### src/rtl/bin2bcd_seq.sv
// Multi-cycle double-dabble binary-to-BCD converter, one adjust+shift step per clock.
// Define BIN2BCD_OVF_CHECK_EN to compile in the sticky overflow flag.
module bin2bcd_seq #(
    parameter int BIN_W  = 8,
    parameter int DIGITS = 3
) (
    input  logic                  clk,
    input  logic                  rst_n,
    input  logic                  in_valid,
    output logic                  in_ready,
    input  logic [BIN_W-1:0]      bin,
    output logic                  out_valid,
    input  logic                  out_ready,
    output logic [4*DIGITS-1:0]   bcd,
    output logic                  overflow
);

    localparam int BCD_W = 4 * DIGITS;
    localparam int CNT_W = $clog2(BIN_W + 1);

    typedef enum logic [1:0] {
        IDLE  = 2'd0,
        SHIFT = 2'd1,
        DONE  = 2'd2
    } state_t;

    state_t              state_r, state_s;
    logic [BIN_W-1:0]    bin_r, bin_s;
    logic [BCD_W-1:0]    bcd_r, bcd_s, adj_s;
    logic [CNT_W-1:0]    cnt_r, cnt_s;
    logic                accept_s;
    logic                shift_s;

    function automatic logic [BCD_W-1:0] dabble_adjust(input logic [BCD_W-1:0] v);
        logic [BCD_W-1:0] r;
        r = v;
        for (int i = 0; i < DIGITS; i++) begin
            if (v[4*i +: 4] >= 4'd5) begin
                r[4*i +: 4] = v[4*i +: 4] + 4'd3;
            end else begin
                r[4*i +: 4] = v[4*i +: 4];
            end
        end
        return r;
    endfunction

    assign adj_s = dabble_adjust(bcd_r);

    // Next-state and datapath update; the top bit of the adjusted BCD falls off on each shift.
    always_comb begin
        state_s  = state_r;
        bin_s    = bin_r;
        bcd_s    = bcd_r;
        cnt_s    = cnt_r;
        accept_s = 1'b0;
        shift_s  = 1'b0;
        case (state_r)
            IDLE: begin
                if (in_valid) begin
                    accept_s = 1'b1;
                    bin_s    = bin;
                    bcd_s    = {BCD_W{1'b0}};
                    cnt_s    = CNT_W'(BIN_W);
                    state_s  = SHIFT;
                end else begin
                    state_s  = IDLE;
                end
            end
            SHIFT: begin
                shift_s = 1'b1;
                bcd_s   = {adj_s[BCD_W-2:0], bin_r[BIN_W-1]};
                bin_s   = bin_r << 1'b1;
                cnt_s   = cnt_r - CNT_W'(1);
                if (cnt_r == CNT_W'(1)) begin
                    state_s = DONE;
                end else begin
                    state_s = SHIFT;
                end
            end
            DONE: begin
                if (out_ready) begin
                    state_s = IDLE;
                end else begin
                    state_s = DONE;
                end
            end
            default: begin
                state_s = IDLE;
            end
        endcase
    end

    // State and datapath registers.
    always_ff @(posedge clk or negedge rst_n) begin
        if (!rst_n) begin
            state_r <= IDLE;
            bin_r   <= {BIN_W{1'b0}};
            bcd_r   <= {BCD_W{1'b0}};
            cnt_r   <= {CNT_W{1'b0}};
        end else begin
            state_r <= state_s;
            bin_r   <= bin_s;
            bcd_r   <= bcd_s;
            cnt_r   <= cnt_s;
        end
    end

    assign in_ready  = (state_r == IDLE);
    assign out_valid = (state_r == DONE);
    assign bcd       = bcd_r;

`ifdef BIN2BCD_OVF_CHECK_EN
    logic ovf_r;

    // Sticky flag: any 1 discarded from the top digit means the value did not fit.
    always_ff @(posedge clk or negedge rst_n) begin
        if (!rst_n) begin
            ovf_r <= 1'b0;
        end else if (accept_s) begin
            ovf_r <= 1'b0;
        end else if (shift_s && adj_s[BCD_W-1]) begin
            ovf_r <= 1'b1;
        end else begin
            ovf_r <= ovf_r;
        end
    end

    assign overflow = ovf_r;
`else
    logic unused_ovf_s;
    assign unused_ovf_s = ^{adj_s[BCD_W-1], shift_s, accept_s};
    assign overflow     = 1'b0;
`endif

endmodule

### config.mk
export PLATFORM = ihp-sg13g2
export DESIGN_NAME = bin2bcd_seq
export DESIGN_NICKNAME = d
export VERILOG_FILES = /design/src/rtl/bin2bcd_seq.sv
export SDC_FILE = /design/constraint.sdc
export NUM_CORES = 1
export LEC_CHECK = 0
export BUFFER_PORTS_ARGS = -buffer_cell sg13g2_buf_4
export CORE_MARGIN = 22
export CORE_UTILIZATION = 45
export CTS_CLUSTER_DIAMETER = 120
export DETAILED_ROUTE_END_ITERATION = 16
export PLACE_DENSITY = 0.7
export SYNTH_ARGS = -nofsm -noshare
export SYNTH_HDL_FRONTEND = slang
export SYNTH_SLANG_ARGS = --single-unit
### constraint.sdc
create_clock -name clk -period 0.8 [get_ports clk]
set_input_delay 0.08 -clock clk [delete_from_list [all_inputs] [get_ports clk]]
set_output_delay 0.08 -clock clk [all_outputs]
set_load 0.03 [all_outputs]
==> impl_metrics.toml, run 1 <==
[final_layout]
drive_above_1_share = 0.285
layout.area.seq_sq_um = 1290
syn2layout_area_growth_pct = 22.6
nets = 205
multi_input_area_sq_um = 1000
final_util = 0.569
fillerInstances = 291
diodes = 0

[global_route]
grt_pass1_vias = 1204
antenna_found_initial = 0
grt_usage = 0.0522
metal4_usage = 0
grt_pass1_wl_um = 7930
grt_max_degree = 9
gr-total-overflow = 0
top_usage_layer = "Metal2"
use_metal3 = 0.0744
grt_use_metal2 = 0.143

[logic_synthesis]
synth.area.top_cells = "dfrbpq_1 (52%), a22oi_1 (11%), o21ai_1 (7.7%)"
synth_top_area_frac = 0.517
ys_seq_elements = 26
yosysMostFrequentCell = "dfrbpq_1"
synth-warning-count = 1
ys_top_cells_by_count = "dfrbpq_1 (26), a22oi_1 (25), o21ai_1 (21)"
synth_area_sq_um = 2470
syn_inst = 148
synthesis.nets = 160
synth_cell_types = 24
synth_ff_type = "dfrbpq_1"
synth-seq-area-share = 0.517
avgSynthCellArea_sq_um = 16.7
synth_largest_area_cell = "dfrbpq_1"

[min_path]
hold_path_class = "input pin to register"
min_delay_path_depth = 3

[sta]
final.min_clock_period_ps = 781
finalSetupViolCount = 0
drv_slew = 0
drv_fanout = 0
slew_headroom = 0.919
rsz0062_at_grt = "true"
hold_viol = 0
fin_skew_ps = 4.22
period_share = 0.976
max_freq_mhz = 1280
worstMarginPinSlew_ps = 203
setup_ws_ps = 18.9

[outcome]
outcome = "finished, final reports clean"

[pwr]
peakVddDrop_mv = 19.8
leakage_nw = 163
powerDensity_nw_per_um2 = 1800
power_mw = 5.45

[critical_path]
start_kind = "register"
r2r_cells = 4
r2r_setup_slack_ps = 20
arrival_ps = 840
path_class = "register to register"
worstPathRequired_ps = 860
worstPathMaxFanout = 8
worst_setup_path_end_kind = "register"

[die]
die-width_um = 118
taps = 0
die_h_um = 118
coreArea_sq_um = 5310
num_io_pins = 27
dieArea_sq_um = 13900
start_util = 0.464
num_rows = 19

[cts]
cts_tree = "built"
cts-buffers-inserted = 5
clk_latency_ps = 190
clock-root-buffer = "buf_4"
clk_pin_slew_ps = 50
ctsHtreeMaxLevel = 2
cts.sinks = 26
cts_max_path_buffers = 2

[detailed_routing]
drtIter0Drc = 126
drcViolationCount = 0
vias_per_cell = 6.28
avgRoutedWirePerCell_um = 25.6
final_antenna_net_count = 0
detail_route.wirelength_um = 4940
first_pass_iters = 4
vias = 1213

[place]
gp_congestion = 0.531
pre_cts_slack_ps = -40.1
numPortBuffers = 25
dp.final_hpwl_um = 3740

[job]
cap_violations = 0
## logic make-up (layout without fill, tap and decap cells)
logic type	count (synthesis)	in the layout	synth area share
AO/OA/AOI/OAI	55	55	0.226
XOR/XNOR	2	2	0.0118
buffers and inverters	23	68	0.0883
flip-flops	26	26	0.517
multiplexers	3	3	0.0221
other	1	1	0.00294
AND/OR/NAND/NOR	38	38	0.132
## state kept, by name (all words and copies together), names as in the netlist
register and count:
bcd 12, state_r 2, bin_r 8, cnt_r 4
## layer usage
layer	routed length (um)	up-vias
Metal5	3	-
Metal4	171	2
Metal3	2120	35
Metal2	2650	543
Metal1	-	633
## layout make-up
| class | count | share of cell area |
|---|---|---|
| Sequential cell | 26 | 0.426 |
| Multi-Input combinational cell | 98 | 0.331 |
| Timing Repair Buffer | 47 | 0.187 |
| Inverter | 14 | 0.0264 |
| Clock buffer | 5 | 0.0240 |
| Clock inverter | 2 | 0.00360 |
| Tie cell | 1 | 0.00240 |
## repair_timing
action	4_1_cts	5_1_grt
gates cloned	0	0
gates resized for setup	5	12
setup buffers	1	2
endpoints found under the setup margin	12	27
pin swaps	1	8
hold buffers	0	0
## stage by stage
stage	setup TNS, ps	std cells	cell area [sq um]	hold slack, ps
after detailed placement	-97.8	183	2840	287
after floorplan	0	148	2470	177
after global placement	0	183	2840	282
after global routing	-313	193	3020	74.8
after CTS	0	191	2960	77.4
final	0	193	3020	83.4
## worst max-delay path, stage by stage (launching register included)
cell	delay, ps
dfrbpq_2	220
buf_2	100
nor2_2	140
a22oi_1	100
o21ai_1	100
## cell usage in the layout, fill, tap and decap left out, types with 3 or more instances in the layout
cell      count
buf_4        32
a22oi_1      25
o21ai_1      21
dfrbpq_1     19
inv_1        14
buf_1        12
nor2_1        8
nand2_1       7
dfrbpq_2      7
buf_2         7
a21oi_1       5
a21o_1        4
nor2b_1       4
nand2b_1      4
or2_1         4
nor3_1        3
mux2_1        3
## report_power, final
part / internal (mW) / switching (mW) / total (mW)
Combinational: 0.962 / 1.07 / 2.03
Sequential: 2.51 / 0.397 / 2.90
Clock: 0.239 / 0.277 / 0.516
## final timing paths
| path | start | to |
|---|---|---|
| max | state_r[1] | bin_r[3] |
| max reg2reg | state_r[1] | bin_r[3] |
| min reg2reg | bin_r[0] | bin_r[0] |
| min in group asynchronous | rst_n | bin_r[2] |
| max in group asynchronous | rst_n | bcd[10] |
| min | out_ready | state_r[1] |
(Power assumes the default switching activity.)
==> run 2: changes to the inputs <==
- CORE_MARGIN: 22 -> 24
==> impl_metrics.toml, run 2 (same netlist as run 1, synthesis figures left out) <==
[outcome]
outcome = "complete, but fails checks"
violations = "negative setup slack"

[cts]
cts_tree = "built"
clock-root-buffer = "buf_4"
clk_latency_ps = 200
cts_max_path_buffers = 2
cts-hold-fix-buffers = 0
ctsHtreeMaxLevel = 2
cts.sinks = 26
clk_pin_slew_ps = 50
cts-buffers-inserted = 5

[final_layout]
layout_commonest_cell = "buf_4"
diodes = 0
syn2layout_area_growth_pct = 25.5
multi_input_area_sq_um = 1010
nets = 208
layout_common_cells = "buf_4 (30), a22oi_1 (25), dfrbpq_1 (23)"
largest_register_ffs = 12
final_util = 0.615
finalNonFillerCells = 196
layout.area.seq_sq_um = 1280
fillerInstances = 267
drive_above_1_share = 0.286

[pwr]
power.switching_mw = 1.79
seqPwrFrac = 0.518
power_frac_comb = 0.386
powerDensity_nw_per_um2 = 1810
leakage_nw = 142
intPower_mw = 3.80
peakVddDrop_mv = 12.1
pwr-share-clk = 0.096
switching_share = 0.320

[global_route]
grt_pass1_wl_um = 7860
gr-total-overflow = 0
grt_pass1_vias = 1218
grt_usage = 0.0490
grt_max_degree = 9
antenna_found_initial = 0

[critical_path]
start_kind = "register"
r2r_cells = 5
crit_path_end = "bin_r[2]"
path_class = "register to register"
worst_setup_path_end_kind = "register"
reg2reg_to = "bin_r[2]"
worstPathMaxFanout = 6
r2r_setup_slack_ps = -30
arrival_ps = 900
critPathLaunch = "state_r[1]"
worstPathRequired_ps = 870
r2r-start = "state_r[1]"

[sta]
drv_slew = 0
fin_skew_ps = 2.99
timing.hold.ws_ps = 83.5
final.min_clock_period_ps = 835
worstMarginPinSlew_ps = 189
slew_headroom = 0.925
period_share = 1.04
setup_ws_ps = -34.9
max_freq_mhz = 1200
hold_viol = 0
finalSetupViolCount = 17
rsz0062_at_grt = "true"
drv_fanout = 0

[die]
taps = 0
dieArea_sq_um = 14900
num_rows = 18
num_io_pins = 27
coreArea_sq_um = 5030
die-width_um = 122
start_util = 0.490
die_h_um = 122

[place]
gp_congestion = 0.500
dp.final_hpwl_um = 3680
placedCellCount = 181
numPortBuffers = 25

[min_path]
hold_path_class = "input pin to register"

[detailed_routing]
drtIter0Drc = 81
avgRoutedWirePerCell_um = 25.9
drcViolationCount = 0
final_antenna_net_count = 0
first_pass_iters = 4
vias = 1236
vias_per_cell = 6.31
detail_route.wirelength_um = 5080

[job]
cap_violations = 0
[run 2: changes by cell type in the layout (fill, tap and decap cells not counted)]
cell,change
nand2b_2,+1
nor2_1,-1
buf_4,-2
nor3_2,-1
nand2_1,-1
nor3_1,+1
nor2_2,+1
nand2b_1,-1
buf_2,+1
nand2_2,+1
buf_8,+4
dfrbpq_1,+4
dfrbpq_2,-4
[run 2: layer usage]
| layer | track usage | up-vias | routed length (um) |
|---|---|---|---|
| Metal1 | - | 632 | - |
| Metal2 | 0.135 | 576 | 2740 |
| Metal3 | 0.0689 | 28 | 2180 |
| Metal4 | 0 | 0 | 151 |
| Metal5 | 0 | - | 0 |
[run 2: layout make-up]
| class | count | share of cell area |
|---|---|---|
| Clock buffer | 5 | 0.0234 |
| Clock inverter | 2 | 0.00352 |
| Inverter | 14 | 0.0258 |
| Multi-Input combinational cell | 98 | 0.325 |
| Sequential cell | 26 | 0.413 |
| Tie cell | 1 | 0.00234 |
| Timing Repair Buffer | 50 | 0.207 |
[run 2: worst min-delay path by stage]
stage               startpoint         end  slack, ps  cells after the start
global placement     out_ready  state_r[1]        280                      3
CTS                      rst_n    bin_r[1]         80                      1
global route             rst_n    bin_r[0]         70                      1
floorplan                rst_n      bcd[0]        180                      0
finish               out_ready  state_r[1]         80                      3
detailed placement       rst_n    bin_r[1]        290                      1
[run 2: worst max-delay path: stages (launching register included)]
cell      delay (ps)
dfrbpq_2         200
buf_8             80
nor2_2           120
buf_1            110
a22oi_1           70
o21ai_1          110
[run 2: stage by stage]
stage          worst slack (ps)  TNS (ps)  power, mW  area [sq um]
5_1_grt                   -89.5     -1490       5.89          3100
6_report                  -34.9      -310       5.59          3100
2_1_floorplan              33.0         0       4.18          2470
4_1_cts                   -8.72     -14.4       5.50          3040
3_5_place_dp              -15.2     -24.1       4.79          2840
3_3_place_gp               15.9         0       4.72          2840
[run 2: power groups by stage]
stage	Sequential, mW	Clock (mW)	Combinational, mW
finish	2.89	0.536	2.16
global route	2.95	0.604	2.34
CTS	2.88	0.546	2.08
detailed placement	2.89	0	1.90
global placement	2.85	0	1.86
floorplan	2.96	0	1.22
[run 2: timing repair]
action | in CTS | in global routing
setup buffers | 3 | 5
setup endpoints to repair | 11 | 22
gates resized for setup | 17 | 5
pin swaps | 1 | 7
==> run 3: changes to the inputs <==
- ABC_AREA: not set -> 1
- CAP_MARGIN: not set -> 30
- HOLD_SLACK_MARGIN: not set -> 0.08
- PLACE_DENSITY: 0.7 -> 0.71
==> impl_metrics.toml, run 3 <==
[outcome]
outcome = "finished, final reports clean"

[min_path]
min_from = "bin[2]"
min_delay_path_depth = 3
hold_path_class = "input pin to register"

[global_route]
grt_max_degree = 9
grt_pass1_wl_um = 7400
gr-total-overflow = 0
antenna_found_initial = 0
grt_usage = 0.0461
grt_pass1_vias = 1235

[logic_synthesis]
synth_cell_types = 21
synth_largest_area_cell = "dfrbpq_1"
synth_top_area_frac = 0.531
synth_ff_type = "dfrbpq_1"
yosys.area_share.simple = 0.307
synth_area_sq_um = 2400
synth-seq-area-share = 0.531
synth-warning-count = 1
synth_compound_area_frac = 0.0696
synthMuxAreaShare = 0
ys_top_cells_by_count = "nand2_1 (47), dfrbpq_1 (26), nand3_1 (16)"
synth_comb_area_leader = "simple AND/OR/NAND/NOR gates"
avgSynthCellArea_sq_um = 15.6
yosysMostFrequentCell = "nand2_1"
synthesis.nets = 166
synth_xor_area_frac = 0.0182
syn_inst = 154
synth.area.top_cells = "dfrbpq_1 (53%), nand2_1 (14%), nand3_1 (6.1%)"
ys_seq_elements = 26

[die]
dieArea_sq_um = 14600
num_io_pins = 27
num_rows = 18
taps = 0
start_util = 0.483
die-width_um = 121
die_h_um = 121
coreArea_sq_um = 4960

[sta]
drv_fanout = 0
timing.hold.ws_ps = 86.9
finalSetupViolCount = 0
worstMarginPinSlew_ps = 207
fin_skew_ps = 2.59
rsz0062_at_grt = "true"
period_share = 0.980
max_freq_mhz = 1280
hold_viol = 0
final.min_clock_period_ps = 784
slew_headroom = 0.918
drv_slew = 0

[critical_path]
worstPathRequired_ps = 860
cp_cell_sequence = "inv_4, nand2_2, nand2_2, inv_4, buf_8, nand2_2, o21ai_1"
path_class = "register to register"
cpMostUsedCell = "nand2_2"
worstPathMaxFanout = 6
worst_setup_path_end_kind = "register"
start_kind = "register"
r2r_cells = 7
crit_slowest_cell = "dfrbpq_2"
arrival_ps = 850
r2r-start = "state_r[1]"
path_buf_inv = 3
critical_path.max_stage_delay_ps = 200
cp.depth = 7
critPathLaunch = "state_r[1]"
cp_top_family = "simple AND/OR/NAND/NOR gates"

[cts]
clk_pin_slew_ps = 50
cts.sinks = 26
cts_max_path_buffers = 2
ctsHtreeMaxLevel = 2
clock-root-buffer = "buf_4"
cts-buffers-inserted = 5
cts_tree = "built"
clk_latency_ps = 190

[place]
postPlaceCellArea_sq_um = 2920
numPortBuffers = 25
gp_congestion = 0.463
dp.final_hpwl_um = 3580
placedCellCount = 200

[final_layout]
largest_register_ffs = 12
drive_above_1_share = 0.344
diodes = 0
nets = 239
fin_area_sq_um = 3290
layout_commonest_cell = "nand2_1"
finalNonFillerCells = 227
fillerInstances = 248
syn2layout_area_growth_pct = 37.2
layout_common_cells = "nand2_1 (37), buf_4 (30), buf_1 (24)"
final_util = 0.662

[detailed_routing]
vias_per_cell = 5.34
final_antenna_net_count = 0
wl_metal2_um = 2630
metal3_wirelength_um = 1950
wl_metal4_um = 114
detail_route.wirelength_um = 4700
first_pass_iters = 4
vias = 1213
avgRoutedWirePerCell_um = 20.7
drcViolationCount = 0
drtIter0Drc = 69

[pwr]
powerDensity_nw_per_um2 = 1800
leakage_nw = 130
peakVddDrop_mv = 9.74

[job]
cap_violations = 0
-- run 3: cell types whose count changed in the layout (fill, tap and decap cells not counted), sizes merged, moves of 3 or more --
cell         delta
nand3          +16
nor2b           -5
or2             -4
o21ai           -8
nand3b          +3
a21o            -3
dlygate4sd3     +8
buf            +11
nor2            -6
nand2          +52
a22oi          -25
mux2            -3
-- run 3: area by class of cell --
class / instances / area, sq um / area share
inverter: 16 / 109 / 0.0331
clock buffer: 5 / 72.6 / 0.0221
sequential: 26 / 1290 / 0.391
multi-input combinational: 108 / 982 / 0.299
timing repair buffer: 69 / 820 / 0.249
tie: 1 / 7.26 / 0.00221
clock inverter: 2 / 10.9 / 0.00331
-- run 3: logic make-up (layout without fill, tap and decap cells) --
logic type / Yosys count / after routing
xor gates and xnor gates: 3 / 3
buffers and inverters: 19 / 92
AOI/OAI and AO/OA: 18 / 18
DFF: 26 / 26
other: 1 / 1
and+or+nand+nor: 87 / 87
-- run 3: what timing repair did --
action	in CTS	in global routing
setup buffers	5	7
endpoints found under the hold margin	6	3
resized for setup	4	14
pin swaps	1	2
cloned	0	0
hold buffers	6	2
setup endpoints to repair	15	23
-- run 3: power breakdown --
part	internal (mW)	total, mW	switching [mW]
Clock	0.239	0.514	0.275
Sequential	2.60	2.86	0.262
Combinational	1.14	2.55	1.41
-- run 3: per-layer routing --
| layer | GRT usage | up-vias | share of wire |
|---|---|---|---|
| Metal2 | 0.119 | 531 | 0.56 |
| Metal3 | 0.0710 | 22 | 0.42 |
| Metal1 | - | 660 | - |
| Metal4 | 0 | 0 | 0.024 |
| Metal5 | 0 | - | 0 |
-- run 3: worst reg2reg max path, delay by kind of cell, from the launching register on --
kind | cells | stage delay, ps
AOI/OAI and AO/OA | 1 | 40
buffers and inverters | 3 | 190
DFF | 1 | 200
and+or+nand+nor | 3 | 210
-- run 3: metrics by stage --
| stage | worst slack (ps) | power, mW | setup TNS, ps |
|---|---|---|---|
| 2_1_floorplan | 10.0 | 4.28 | 0 |
| 3_3_place_gp | 30.1 | 5.08 | 0 |
| 3_5_place_dp | -8.76 | 5.18 | -24.0 |
| 4_1_cts | 6.43 | 5.77 | 0 |
| 5_1_grt | -42.8 | 6.28 | -537 |
| 6_report | 16.0 | 5.92 | 0 |
-- run 3: final timing paths --
check | end | slack, ps
worst max-delay path | bcd[5] | 20
worst min-delay path | bin_r[2] | 90
worst max register to register | bcd[5] | 20
worst min register to register | bcd[0] | 310
max in group asynchronous | bcd[2] | 140
min in group asynchronous | cnt_r[3] | 460
